File: config.mk
export PLATFORM = ihp-sg13g2
export DESIGN_NAME = crc_check_scheduler
export DESIGN_NICKNAME = d
export VERILOG_FILES = /design/src/rtl/crc_check_scheduler.sv
export SDC_FILE = /design/constraint.sdc
export NUM_CORES = 1
export LEC_CHECK = 0
export ABC_AREA = 1
export CAP_MARGIN = 15
export CORE_MARGIN = 30
export CORE_UTILIZATION = 57
export DETAILED_ROUTE_END_ITERATION = 10
export DONT_BUFFER_PORTS = 1
export HOLD_SLACK_MARGIN = 0.03
export PLACE_DENSITY = 0.75
export SKIP_LAST_GASP = 1
export SYNTH_ARGS = -nofsm -noshare
export SYNTH_HDL_FRONTEND = slang
export SYNTH_SLANG_ARGS = --single-unit
File: constraint.sdc
create_clock -name clk -period 2.7 [get_ports clk]
set_input_delay 0.405 -clock clk [delete_from_list [all_inputs] [get_ports clk]]
set_output_delay 0.405 -clock clk [all_outputs]
set_load 0.02 [all_outputs]
File: src/rtl/crc_check_scheduler.sv
// crc_check_scheduler: round-robin time-sharing of one serial CRC-4 (x^4+x+1)
// syndrome engine among NREQ requesters. Each granted codeword is shifted
// MSB-first through the LFSR in DATA_W cycles; the result is held until taken.
module crc_check_scheduler #(
  parameter int NREQ   = 4,
  parameter int DATA_W = 15,
  parameter int ID_W   = 2
) (
  input  logic                     clk,
  input  logic                     reset,
  input  logic [NREQ-1:0]          req,
  input  logic [NREQ*DATA_W-1:0]   data,
  output logic [NREQ-1:0]          gnt,
  output logic                     busy,
  output logic                     res_valid,
  input  logic                     res_ready,
  output logic [ID_W-1:0]          res_id,
  output logic [3:0]               syndrome,
  output logic                     err
);

  typedef enum logic [1:0] {IDLE, SHIFT, RESULT} state_t;

  // Count value on the last (DATA_W-th) shift; cnt is 4 bits wide.
  localparam logic [3:0] LAST = 4'(DATA_W - 1);

  state_t              state_q, state_d;
  logic [DATA_W-1:0]   word_q, word_d;
  logic [3:0]          lfsr_q, lfsr_d;
  logic [3:0]          cnt_q, cnt_d;
  logic [ID_W-1:0]     rr_ptr_q, rr_ptr_d;
  logic [ID_W-1:0]     id_q, id_d;
  logic [NREQ-1:0]     gnt_q, gnt_d;
  logic                valid_q, valid_d;
  logic [3:0]          syn_q, syn_d;
  logic                err_q, err_d;

  // Arbiter results
  logic                found;
  logic [ID_W-1:0]     winner;
  logic [ID_W-1:0]     rr_next;
  logic [ID_W:0]       idx;
  logic [ID_W:0]       nxt;

  // One LFSR step for the current MSB of the shift register
  logic                shift_bit;
  logic [3:0]          lfsr_step;

  // Per-requester view of the flattened codeword bus
  logic [DATA_W-1:0]   lane [NREQ];

  for (genvar gi = 0; gi < NREQ; gi++) begin : g_lane
    assign lane[gi] = data[gi*DATA_W +: DATA_W];
  end

  // Round-robin search: first set request at or above rr_ptr, wrapping modulo NREQ.
  always_comb begin
    found  = 1'b0;
    winner = '0;
    idx    = '0;
    for (int k = 0; k < NREQ; k++) begin
      idx = {1'b0, rr_ptr_q} + (ID_W+1)'(k);
      if (idx >= (ID_W+1)'(NREQ)) idx = idx - (ID_W+1)'(NREQ);
      if (!found && req[idx[ID_W-1:0]]) begin
        found  = 1'b1;
        winner = idx[ID_W-1:0];
      end
    end
    nxt = {1'b0, winner} + (ID_W+1)'(1);
    if (nxt == (ID_W+1)'(NREQ)) nxt = '0;
    rr_next = nxt[ID_W-1:0];
  end

  // Galois LFSR step for x^4+x+1: D<=C, C<=B, B<=A^D, A<=b^D.
  always_comb begin
    shift_bit = word_q[DATA_W-1];
    lfsr_step = {lfsr_q[2], lfsr_q[1], lfsr_q[0] ^ lfsr_q[3], shift_bit ^ lfsr_q[3]};
  end

  // Next-state and datapath control for the IDLE/SHIFT/RESULT sequence.
  always_comb begin
    state_d  = state_q;
    word_d   = word_q;
    lfsr_d   = lfsr_q;
    cnt_d    = cnt_q;
    rr_ptr_d = rr_ptr_q;
    id_d     = id_q;
    gnt_d    = '0;
    valid_d  = valid_q;
    syn_d    = syn_q;
    err_d    = err_q;
    case (state_q)
      IDLE: begin
        if (found) begin
          word_d   = lane[winner];
          lfsr_d   = 4'h0;
          cnt_d    = 4'h0;
          gnt_d    = {{(NREQ-1){1'b0}}, 1'b1} << winner;
          id_d     = winner;
          rr_ptr_d = rr_next;
          state_d  = SHIFT;
        end
      end
      SHIFT: begin
        lfsr_d = lfsr_step;
        word_d = word_q << 1;
        if (cnt_q == LAST) begin
          // Hold cnt at its final value rather than wrapping.
          state_d = RESULT;
          valid_d = 1'b1;
          syn_d   = lfsr_step;
          err_d   = |lfsr_step;
        end else begin
          cnt_d = cnt_q + 4'd1;
        end
      end
      RESULT: begin
        if (res_ready) begin
          valid_d = 1'b0;
          state_d = IDLE;
        end
      end
      default: state_d = IDLE;
    endcase
  end

  // State and datapath registers; reset aborts any operation in flight.
  always_ff @(posedge clk or negedge reset) begin
    if (!reset) begin
      state_q  <= IDLE;
      word_q   <= '0;
      lfsr_q   <= 4'h0;
      cnt_q    <= 4'h0;
      rr_ptr_q <= '0;
      id_q     <= '0;
      gnt_q    <= '0;
      valid_q  <= 1'b0;
      syn_q    <= 4'h0;
      err_q    <= 1'b0;
    end else begin
      state_q  <= state_d;
      word_q   <= word_d;
      lfsr_q   <= lfsr_d;
      cnt_q    <= cnt_d;
      rr_ptr_q <= rr_ptr_d;
      id_q     <= id_d;
      gnt_q    <= gnt_d;
      valid_q  <= valid_d;
      syn_q    <= syn_d;
      err_q    <= err_d;
    end
  end

  assign gnt       = gnt_q;
  assign busy      = (state_q != IDLE);
  assign res_valid = valid_q;
  assign res_id    = id_q;
  assign syndrome  = syn_q;
  assign err       = err_q;

endmodule

==> results of run 1 <==
## path summary, 6_finish.rpt
path | end | slack, ns
worst min-delay path | state_q[1]$_DFFE_PN0P_ | 0.26
min in group asynchronous | syndrome[2]$_DFFE_PN0P_ | 0.29
worst max register to register | word_q[5]$_DFFE_PN0P_ | 0.73
worst max-delay path | word_q[5]$_DFFE_PN0P_ | 0.73
worst min register to register | word_q[7]$_DFFE_PN0P_ | 0.30
max in group asynchronous | syndrome[0]$_DFFE_PN0P_ | 2.38
## routing by layer
layer   vias up  global-route usage  share of wire  wire length (µm)
Metal3       21              0.0963           0.46              4420
Metal1     1120                   -              -                 -
Metal5        -                   0              0                 0
Metal4        0                   0          0.012               116
Metal2      944               0.152           0.53              5130
## layout make-up
cell class                      instances  area, µm²
Clock buffer                            9        131
Clock inverter                          1       5.44
Fill cell                             434       3140
Inverter                               41        238
Multi-Input combinational cell        240       2080
Sequential cell                        39       1910
Timing Repair Buffer                   18        131
## flip-flops by register name (all words and copies together) (netlist names)
name	cells
err	1
syndrome	4
res_valid	1
word_q	15
cnt_q	4
rr_ptr_q	2
gnt	4
res_id	2
lfsr_q	4
state_q	2
## worst register-to-register path, stage by stage (launching register included)
cell	delay, ns
dfrbpq_1	0.24
buf_1	0.16
inv_4	0.06
buf_1	0.11
nand2_1	0.05
nand2_1	0.10
nor2_1	0.12
nor2_1	0.06
nand2_1	0.05
nand3_1	0.09
nand2_2	0.08
buf_1	0.18
nand2_2	0.14
buf_1	0.18
o21ai_1	0.13
nand2_1	0.07
nand3_1	0.04
## per-stage QoR
step | util | cell area [µm²] | hold slack [ns] | std cells | setup slack, ns
floorplan | - | 4430 | 0.269 | 333 | 1.33
global placement | 0.571 | 4360 | 0.284 | 338 | 0.802
detailed placement | 0.571 | 4360 | 0.288 | 338 | 0.750
CTS | 0.589 | 4500 | 0.258 | 348 | 0.733
global route | 0.589 | 4500 | 0.250 | 348 | 0.520
finish | 0.589 | 4500 | 0.263 | 348 | 0.732
## Yosys cell counts
library cell / instances / share of area
nor2b_2: 1 / 0.0029
nor3_1: 3 / 0.0061
o21ai_1: 36 / 0.074
a22oi_1: 9 / 0.022
a21oi_1: 10 / 0.020
nor2_2: 5 / 0.012
inv_4: 2 / 0.0049
nand3b_1: 2 / 0.0057
nor4_1: 2 / 0.0049
inv_2: 2 / 0.0033
nand2_2: 7 / 0.017
xnor2_1: 1 / 0.0033
nand4_1: 2 / 0.0049
nor3_2: 2 / 0.0074
nand3_1: 19 / 0.039
nand2b_1: 8 / 0.016
xor2_1: 3 / 0.0098
a21o_1: 4 / 0.011
inv_1: 37 / 0.045
nor2b_1: 16 / 0.033
buf_4: 1 / 0.0033
nand2_1: 77 / 0.13
buf_2: 1 / 0.0020
buf_1: 5 / 0.0082
nor2_1: 33 / 0.054
buf_8: 6 / 0.032
dfrbpq_1: 39 / 0.43
## cell families after synthesis
kind of cell | Yosys count | synth area share
buffers and inverters | 54 | 0.0990
and+or+nand+nor | 177 | 0.329
AOI/OAI and AO/OA | 59 | 0.128
DFF | 39 | 0.431
xor gates and xnor gates | 4 | 0.0131
==> results by group, run 1 <==
Run status
  – Status: complete, no violations

Timing
  – Worst-Margin Slew: about 0.4 ns
  – Max-slew headroom at the worst pin: 0.840
  – Pins Over Slew Limit: 0
  – Period minus WS final: 1.97 ns
  – Final hold vios: 0
  – Period utilization: 0.729
  – Setup Skew: roughly 0.0044 ns
  – Final TNS setup: 0 ns
  – Max-fanout violation count: 0
  – Fmax: 508 MHz
  – RSZ-0062 raised after global routing: no
  – Setup violators final: 0

Drt
  – Detail Route Antenna Nets: 0
  – WL per Instance: about 28 µm
  – Final wirelength: ~9700 µm
  – DR vias: ~2100
  – DRT Pass-1 Iters: 4
  – Starting DRT DRC Count: roughly 150
  – # DRC: 0
  – Vias per cell: ~6.0

Synthesis
  – Sequential-to-total area share from yosys stat: 0.431
  – Distinct cell type count after synthesis: 27
  – Syn nets: 400
  – Mapped Cells: 333
  – Avg Inst Size Synth: about 13 µm²
  – Synth warn: 1
  – Flops & latches, synth: 39
  – Post-synthesis instance area: about 4400 µm²

Global route
  – First-pass GRT wire length: 14600 µm
  – Vias in the first global route: roughly 2100
  – Largest net degree at the start of global routing: 40
  – Total global-route track usage: 0.0605
  – Initial antenna violation count: 0
  – Grt ovf: 0

Run
  – Max cap viols: 0

Clock network
  – Deepest clock path buffer count: 2
  – # hold bufs at CTS: 0
  – CTS resizes: 0
  – Total CTS buffers: 9
  – CTS clk-pin slew, worst paths: approximately 0.04 ns
  – H-tree levels: 3
  – Post-CTS Setup Inserts: 0
  – Clock Sinks: 39
  – CTS tree: built
  – Worst skew pair latency: approximately 0.22 ns
  – Clock root cell: buf_4

Floorplanning
  – Ports: 80
  – Row cnt: 23
  – Starting Density: 0.581
  – Die Ht: between 100 and 150 µm
  – Die area: approximately 22000 µm²
  – Core area: around 7600 µm²
  – DIE WIDTH: between 100 and 150 µm
  – Tap Count: 0

Placement
  – DPL Wire Length: around 7900 µm
  – Buffers on Ports: 0
  – GPL Wtd Cong: about 0.55

Critical path
  – CP arrival: 2.07 ns
  – Critical path's slowest cell: dfrbpq_1
  – R2R cell count: 16
  – Worst r2r src: rr_ptr_q[0]$_DFFE_PN0P_
  – CP bufs+invs: 5
  – CP delay by family, top: simple AND/OR/NAND/NOR gates
  – Worst-path maximum fanout: 8
  – Worst Setup Start Kind: register
  – WP data required: 2.80 ns
  – CP Depth: 16
  – Crit path kind: register to register
  – Crit path capture type: register
  – CP Launch Point: rr_ptr_q[0]$_DFFE_PN0P_
  – Crit-path cells: buf_1 > inv_4 > buf_1 > nand2_1 > nand2_1 > nor2_1 > nor2_1 > nand2_1 > nand3_1 > nand2_2 > buf_1 > nand2_2 > buf_1 > o21ai_1 > nand2_1 > nand3_1
  – CP max stage delay: approximately 0.24 ns

Final layout
  – Commonest non-fill, non-tap cell in the layout: nand2_1
  – Fin nets: 416
  – Area delta synth->final: 1.47%
  – Fraction of layout cells with a size suffix above 1: 0.0805
  – N_diodes: 0
  – Most frequent cells in the layout: nand2_1 (77), dfrbpq_1 (39), inv_1 (38), o21ai_1 (36), nor2_1 (33)

Worst hold path
  – Min-Delay Path Depth: 1
  – HP Class: input port to register
  – Worst hold start: res_ready
Power of run 1 is not shown: default switching activity piles up to over one toggle a cycle in this logic, so the estimate is an artifact.
==> run 2: changes to the inputs <==
ABC_AREA = 0   (was 1)
PLACE_DENSITY = 0.78   (was 0.75)
clock period = 1.58 ns   (was 2.7 ns; I/O delays follow)
==> run 2 against run 1 <==
Against the previous run: maximum frequency up 40%; worst hold slack worse by 0.15 ns; die area about the same.
==> results by group, run 2 <==
Synthesis
  – Synth area leaders: dfrbpq_1 (43%), o21ai_1 (6.4%), nand3_1 (5.3%) (was dfrbpq_1 (43%), nand2_1 (13%), o21ai_1 (7.4%))
  – Top post-synthesis cells by count: dfrbpq_1 (39), inv_1 (31), o21ai_1 (31) (was nand2_1 (77), dfrbpq_1 (39), inv_1 (37))
  – Post-synthesis instance area: 4430 µm² (about the same)
  – Synth warn: 1 (unchanged)
  – Syn nets: 361 (was 400)
  – Flops & latches, synth: 39 (unchanged)
  – Mapped Cells: 294 (was 333)
  – Primary FF master, synth: dfrbpq_1 (unchanged)
  – Yosys top cell area share: 0.431 (about the same)
  – Top cell type by total area after synthesis: dfrbpq_1 (unchanged)
  – Avg Inst Size Synth: 15.1 µm² (was 13.3 µm²)
  – Most common cell in the netlist: dfrbpq_1 (was nand2_1)
  – Distinct cell type count after synthesis: 31 (was 27)
  – Sequential-to-total area share from yosys stat: 0.431 (about the same)

Clock network
  – H-tree levels: 3 (unchanged)
  – CTS clk-pin slew, worst paths: 0.04 ns (about the same)
  – Deepest clock path buffer count: 2 (unchanged)
  – Clock Sinks: 39 (unchanged)
  – CTS tree: built (unchanged)
  – Clock root cell: buf_4 (unchanged)
  – Worst skew pair latency: 0.22 ns (about the same)
  – CTS resizes: 0 (unchanged)
  – Total CTS buffers: 9 (unchanged)
  – Post-CTS Setup Inserts: 0 (unchanged)
  – # hold bufs at CTS: 0 (unchanged)

Global route
  – Initial antenna violation count: 0 (unchanged)
  – Largest net degree at the start of global routing: 40 (unchanged)
  – Top Usage Layer GRT: Metal2 (unchanged)
  – Vias in the first global route: 2151 (was 2143)
  – Metal4 global-route usage: 0 (unchanged)
  – Global Route Metal3 Usage: 0.0952 (was 0.0963)
  – First-pass GRT wire length: 14300 µm (was 14600 µm)
  – Metal2 Track Usage GR: 0.148 (was 0.152)
  – Total global-route track usage: 0.0594 (was 0.0605)
  – Grt ovf: 0 (unchanged)

Floorplanning
  – DIE WIDTH: 148 µm (about the same)
  – Row cnt: 23 (unchanged)
  – Die Ht: 148 µm (about the same)
  – Starting Density: 0.580 (was 0.581)
  – Ports: 80 (unchanged)
  – Tap Count: 0 (unchanged)
  – Die area: 21900 µm² (was 22000 µm²)
  – Core area: 7640 µm² (unchanged)

Final layout
  – Fraction of layout cells with a size suffix above 1: 0.0533 (was 0.0805)
  – Max reg flops: 15 (unchanged)
  – Fillers: 399 (was 434)
  – Area of the multi-input gates: 2120 µm² (was 2080 µm²)
  – Register with the most flip-flops: word_q (unchanged)
  – Fin nets: 387 (was 416)
  – Cell Count, Final, Fillers Out: 319 (was 348)
  – N_diodes: 0 (unchanged)
  – Most frequent cells in the layout: dfrbpq_1 (39), buf_1 (34), inv_1 (32), o21ai_1 (31) (was nand2_1 (77), dfrbpq_1 (39), inv_1 (38), o21ai_1 (36), nor2_1 (33))
  – Area delta synth->final: 4.38% (was 1.47%)
  – FF/Latch Area: 1910 µm² (unchanged)
  – Commonest non-fill, non-tap cell in the layout: dfrbpq_1 (was nand2_1)

Critical path
  – WP data required: 1.68 ns (was 2.80 ns)
  – Worst r2r src: rr_ptr_q[1]$_DFFE_PN0P_ (was rr_ptr_q[0]$_DFFE_PN0P_)
  – CP arrival: 1.51 ns (was 2.07 ns)
  – Worst Setup Start Kind: register (unchanged)
  – Crit path capture type: register (unchanged)
  – CP Launch Point: rr_ptr_q[1]$_DFFE_PN0P_ (was rr_ptr_q[0]$_DFFE_PN0P_)
  – Crit path kind: register to register (unchanged)
  – R2R cell count: 7 (was 16)
  – Worst-path maximum fanout: 8 (unchanged)
  – FF-to-FF setup slack: 0.17 ns (was 0.73 ns)

Power and ir drop
  – Internal power: 2.58 mW
  – Total Power: 3.62 mW
  – Switch share: 0.285
  – Max rail drop VDD: 0.00843 V
  – Psw: ~1.0 mW
  – Power Density: 782 nW/µm²
  – Clock power share: 0.116
  – Leak: about 210 nW
  – Seq pwr share: 0.593
  – Comb power frac: 0.291

Timing
  – Max-fanout violation count: 0 (unchanged)
  – Period minus WS final: 1.41 ns (was 1.97 ns)
  – RSZ-0062 raised after global routing: no (unchanged)
  – Final TNS setup: 0 ns (unchanged)
  – Final hold vios: 0 (unchanged)
  – Setup Skew: 0.00431 ns (was 0.00438 ns)
  – Max-slew headroom at the worst pin: 0.865 (was 0.840)
  – Worst-Margin Slew: 0.337 ns (was 0.402 ns)
  – Pins Over Slew Limit: 0 (unchanged)
  – Period utilization: 0.892 (was 0.729)
  – Setup violators final: 0 (unchanged)
  – Fmax: 709 MHz (was 508 MHz)

Placement
  – Inst Count DP: 309 (was 338)
  – DPL Wire Length: 7950 µm (was 7940 µm)
  – GPL Wtd Cong: 0.552 (was 0.549)
  – Buffers on Ports: 0 (unchanged)

Drt
  – WL per Instance: 30.1 µm (was 27.8 µm)
  – Vias per cell: 6.93 (was 5.99)
  – Starting DRT DRC Count: 159 (was 151)
  – # DRC: 0 (unchanged)
  – Detail Route Antenna Nets: 0 (unchanged)
  – DR vias: 2211 (was 2085)
  – DRT Pass-1 Iters: 4 (unchanged)
  – Final wirelength: 9610 µm (was 9660 µm)

Run status
  – Status: complete, no violations (unchanged)

Worst hold path
  – HP Class: input port to asynchronous set/reset pin (was input port to register)

Run
  – Max cap viols: 0 (unchanged)
==> run 2: cell count changes after synthesis, sizes merged, moves of 9 or more <==
cell   before  now
nor2       38   12
inv        41   32
mux2        0   12
nor2b      17    1
nand2      84   14
nor3        5   28
==> run 2: worst paths after layout <==
path                                          end
max                        word_q[10]$_DFFE_PN0P_
min                              gnt[1]$_DFF_PN0_
max reg2reg                word_q[10]$_DFFE_PN0P_
min reg2reg                 word_q[0]$_DFFE_PN0P_
max in group asynchronous   res_id[1]$_DFFE_PN0P_
min in group clk           state_q[1]$_DFFE_PN0P_
==> run 2: power groups by stage <==
stage	Clock, mW	Sequential (mW)	Combinational, mW
finish	0.421	2.14	1.05
global route	0.471	2.18	1.17
CTS	0.432	2.16	1.05
detailed placement	0	2.17	1.04
global placement	0	2.16	1.01
floorplan	0	2.09	0.869
==> run 2: critical path: stages, from the launching register on <==
cell and delay [ns]:
dfrbpq_1 0.24, nand2_1 0.11, a221oi_1 0.24, buf_1 0.22, buf_1 0.20, o21ai_1 0.11, mux2_1 0.13, nand4_1 0.04
==> run 2: cells by family (layout without fill, tap and decap cells) <==
| logic type | count (synthesis) | in the layout | share of synthesized area |
|---|---|---|---|
| simple gates | 110 | 110 | 0.236 |
| compound gates | 73 | 73 | 0.165 |
| buf+inv | 53 | 78 | 0.0897 |
| flops | 39 | 39 | 0.431 |
| mux | 13 | 13 | 0.0578 |
| xor+xnor | 6 | 6 | 0.0197 |
==> run 2: final cells by class <==
type / count / share of cell area
multi-input combinational: 202 / 0.459
sequential: 39 / 0.413
timing repair buffer: 36 / 0.0604
inverter: 32 / 0.0381
clock buffer: 9 / 0.0283
clock inverter: 1 / 0.00118
==> run 2: per-layer routing <==
layer,wire (µm),vias up
Metal1,-,1132
Metal2,4810,1021
Metal3,4450,58
Metal4,343,0
Metal5,0,-
==> run 2: stage by stage <==
stage / hold slack, ns / instance area [µm²] / util / worst slack [ns]
2_1_floorplan: 0.262 / 4430 / - / 0.459
3_3_place_gp: 0.293 / 4490 / 0.588 / 0.281
3_5_place_dp: 0.307 / 4490 / 0.588 / 0.194
4_1_cts: 0.126 / 4620 / 0.605 / 0.191
5_1_grt: 0.107 / 4620 / 0.605 / 0.0784
6_report: 0.115 / 4620 / 0.605 / 0.170
No activity file was read; power rests on OpenSTA's default activity.
==> run 3: changes to the inputs <==
RECOVER_POWER = 100   (was not set)
SETUP_SLACK_MARGIN = 0.15   (was not set)
==> run 3 against run 2 <==
Against the previous run: clock skew rose by 0.00089 ns; highest routed layer is now Metal5; largest cell class unchanged; sequential power is essentially flat; clock power about the same; critical path type unchanged; sequential share of layout area is 0.11 points lower.
==> results by group, run 3 (synthesized netlist as in run 2, its figures left out) <==
Drt
  – Metal2 WL: 4870 µm (was 4810 µm)
  – Starting DRT DRC Count: 157 (was 159)
  – # DRC: 0 (unchanged)
  – Uppermost routed layer: Metal5 (was Metal4)
  – Final wirelength: 9690 µm (was 9610 µm)
  – WL per Instance: 30.1 µm (about the same)
  – Metal4 routed WL: 335 µm (was 343 µm)
  – DR WL Metal3: 4480 µm (was 4450 µm)
  – Detail Route Antenna Nets: 0 (unchanged)
  – DRT Pass-1 Iters: 4 (unchanged)
  – DR vias: 2256 (was 2211)
  – Vias per cell: 7.01 (was 6.93)

Global route
  – Grt ovf: 0 (unchanged)
  – First-pass GRT wire length: 14300 µm (unchanged)
  – Initial antenna violation count: 0 (unchanged)
  – Largest net degree at the start of global routing: 40 (unchanged)
  – Total global-route track usage: 0.0594 (unchanged)
  – Vias in the first global route: 2151 (unchanged)

Floorplanning
  – Die area: 21900 µm² (unchanged)
  – Row cnt: 23 (unchanged)
  – DIE WIDTH: 148 µm (unchanged)
  – Starting Density: 0.580 (unchanged)
  – Ports: 80 (unchanged)
  – Tap Count: 0 (unchanged)
  – Die Ht: 148 µm (unchanged)
  – Core area: 7640 µm² (unchanged)

Timing
  – Period minus WS final: 1.37 ns (was 1.41 ns)
  – Final hold vios: 0 (unchanged)
  – Worst-Margin Slew: 0.486 ns (was 0.337 ns)
  – Pins Over Slew Limit: 0 (unchanged)
  – Max-slew headroom at the worst pin: 0.806 (was 0.865)
  – Hold_ws: 0.116 ns (was 0.115 ns)
  – Max-fanout violation count: 0 (unchanged)
  – Fmax: 730 MHz (was 709 MHz)
  – RSZ-0062 raised after global routing: no (unchanged)
  – Setup Skew: 0.00520 ns (was 0.00431 ns)
  – Setup violators final: 0 (unchanged)
  – Period utilization: 0.867 (was 0.892)
  – Final TNS setup: 0 ns (unchanged)

Critical path
  – CP delay by family, top: buffers and inverters (unchanged)
  – CP bufs+invs: 3 (was 2)
  – Critical path's slowest cell: dfrbpq_1 (unchanged)
  – Critical path's most frequent cell: buf_1 (unchanged)
  – Crit path capture type: register (unchanged)
  – Worst Setup Start Kind: register (unchanged)
  – Crit-path cells: nand2_1 > a21oi_1 > nor3_1 > buf_1 > buf_8 > buf_1 > nand3_1 > nand4_1 (was nand2_1 > a221oi_1 > buf_1 > buf_1 > o21ai_1 > mux2_1 > nand4_1)
  – Crit path kind: register to register (unchanged)
  – CP arrival: 1.47 ns (was 1.51 ns)
  – CP max stage delay: 0.22 ns (was 0.24 ns)
  – WP data required: 1.68 ns (about the same)
  – Worst-path maximum fanout: 8 (unchanged)

Power and ir drop
  – Comb power frac: 0.292 (was 0.291)
  – Internal power: 2.59 mW (was 2.58 mW)
  – Psw: 1.03 mW (about the same)
  – Total Power: 3.62 mW (about the same)
  – Max rail drop VDD: 0.00846 V (was 0.00843 V)
  – Switch share: 0.285 (about the same)
  – Seq pwr share: 0.592 (was 0.593)
  – Clock power share: 0.116 (about the same)
  – Leak: 208 nW (was 209 nW)
  – Power Density: 781 nW/µm² (was 782 nW/µm²)

Final layout
  – Register with the most flip-flops: word_q (unchanged)
  – Fin nets: 390 (was 387)
  – Fraction of layout cells with a size suffix above 1: 0.0466 (was 0.0533)
  – Area delta synth->final: 4.67% (was 4.38%)
  – Area of the multi-input gates: 2110 µm² (was 2120 µm²)
  – FF/Latch Area: 1910 µm² (unchanged)
  – Max reg flops: 15 (unchanged)
  – Fillers: 402 (was 399)
  – N_diodes: 0 (unchanged)
  – Final core occ: 0.607 (was 0.605)
  – Most frequent cells in the layout: dfrbpq_1 (39), buf_1 (37), inv_1 (33), o21ai_1 (31), nor3_1 (27) (was dfrbpq_1 (39), buf_1 (34), inv_1 (32), o21ai_1 (31))
  – Commonest non-fill, non-tap cell in the layout: dfrbpq_1 (unchanged)

Placement
  – GPL Wtd Cong: 0.552 (unchanged)
  – Buffers on Ports: 0 (unchanged)
  – DPL Wire Length: 7950 µm (unchanged)

Clock network
  – Worst skew pair latency: 0.22 ns (about the same)
  – # hold bufs at CTS: 0 (unchanged)
  – Total CTS buffers: 9 (unchanged)
  – CTS tree: built (unchanged)
  – CTS clk-pin slew, worst paths: 0.04 ns (about the same)
  – Clock Sinks: 39 (unchanged)
  – Clock root cell: buf_4 (unchanged)
  – H-tree levels: 3 (unchanged)
  – Deepest clock path buffer count: 2 (unchanged)

Run status
  – Status: complete, no violations (unchanged)

Worst hold path
  – HP Class: input port to asynchronous set/reset pin (unchanged)

Run
  – Max cap viols: 0 (unchanged)
## run 3: layout make-up
| class | instances | area share |
|---|---|---|
| Inverter | 32 | 0.0376 |
| Sequential cell | 39 | 0.412 |
| Clock buffer | 9 | 0.0282 |
| Multi-Input combinational cell | 202 | 0.456 |
| Timing Repair Buffer | 39 | 0.0650 |
| Clock inverter | 1 | 0.00117 |
## run 3: path summary, 6_finish.rpt
kind                                         startpoint                      to  slack, ns  cells after the start
worst max register to register  rr_ptr_q[1]$_DFFE_PN0P_   word_q[2]$_DFFE_PN0P_       0.21                      8
max in group asynchronous                         reset   res_id[1]$_DFFE_PN0P_       1.43                      0
worst max-delay path            rr_ptr_q[1]$_DFFE_PN0P_   word_q[2]$_DFFE_PN0P_       0.21                      8
worst min register to register    word_q[0]$_DFFE_PN0P_   word_q[0]$_DFFE_PN0P_       0.32                      2
min in group clk                              res_ready  state_q[1]$_DFFE_PN0P_       0.17                      3
worst min-delay path                              reset   lfsr_q[3]$_DFFE_PN0P_       0.12                      0
## run 3: stage by stage
| step | instance area (µm²) | worst slack [ns] | cells |
|---|---|---|---|
| 3_3_place_gp | 4490 | 0.281 | 309 |
| 2_1_floorplan | 4430 | 0.459 | 294 |
| 6_report | 4640 | 0.210 | 322 |
| 3_5_place_dp | 4490 | 0.194 | 309 |
| 4_1_cts | 4620 | 0.191 | 319 |
| 5_1_grt | 4640 | 0.109 | 322 |
## run 3: power groups by stage
stage	logic (mW)	clock network (mW)	registers [mW]
2_1_floorplan	0.869	0	2.09
3_3_place_gp	1.01	0	2.16
3_5_place_dp	1.04	0	2.17
4_1_cts	1.05	0.432	2.16
5_1_grt	1.17	0.471	2.18
6_report	1.06	0.422	2.14
## run 3: worst register-to-register path: stages (launching register included)
cell	delay (ns)
dfrbpq_1	0.22
nand2_1	0.08
a21oi_1	0.14
nor3_1	0.16
buf_1	0.18
buf_8	0.12
buf_1	0.15
nand3_1	0.14
nand4_1	0.07
## run 3: repair_timing
item	4_1_cts	5_1_grt
gates resized for setup	0	1
endpoints found under the setup margin	0	7
setup buffers	0	3
## run 3: layer usage
layer   global-route usage  up-vias
Metal5                   0        -
Metal3              0.0952       72
Metal2               0.148     1043
Metal4                   0        2
Metal1                   -     1139
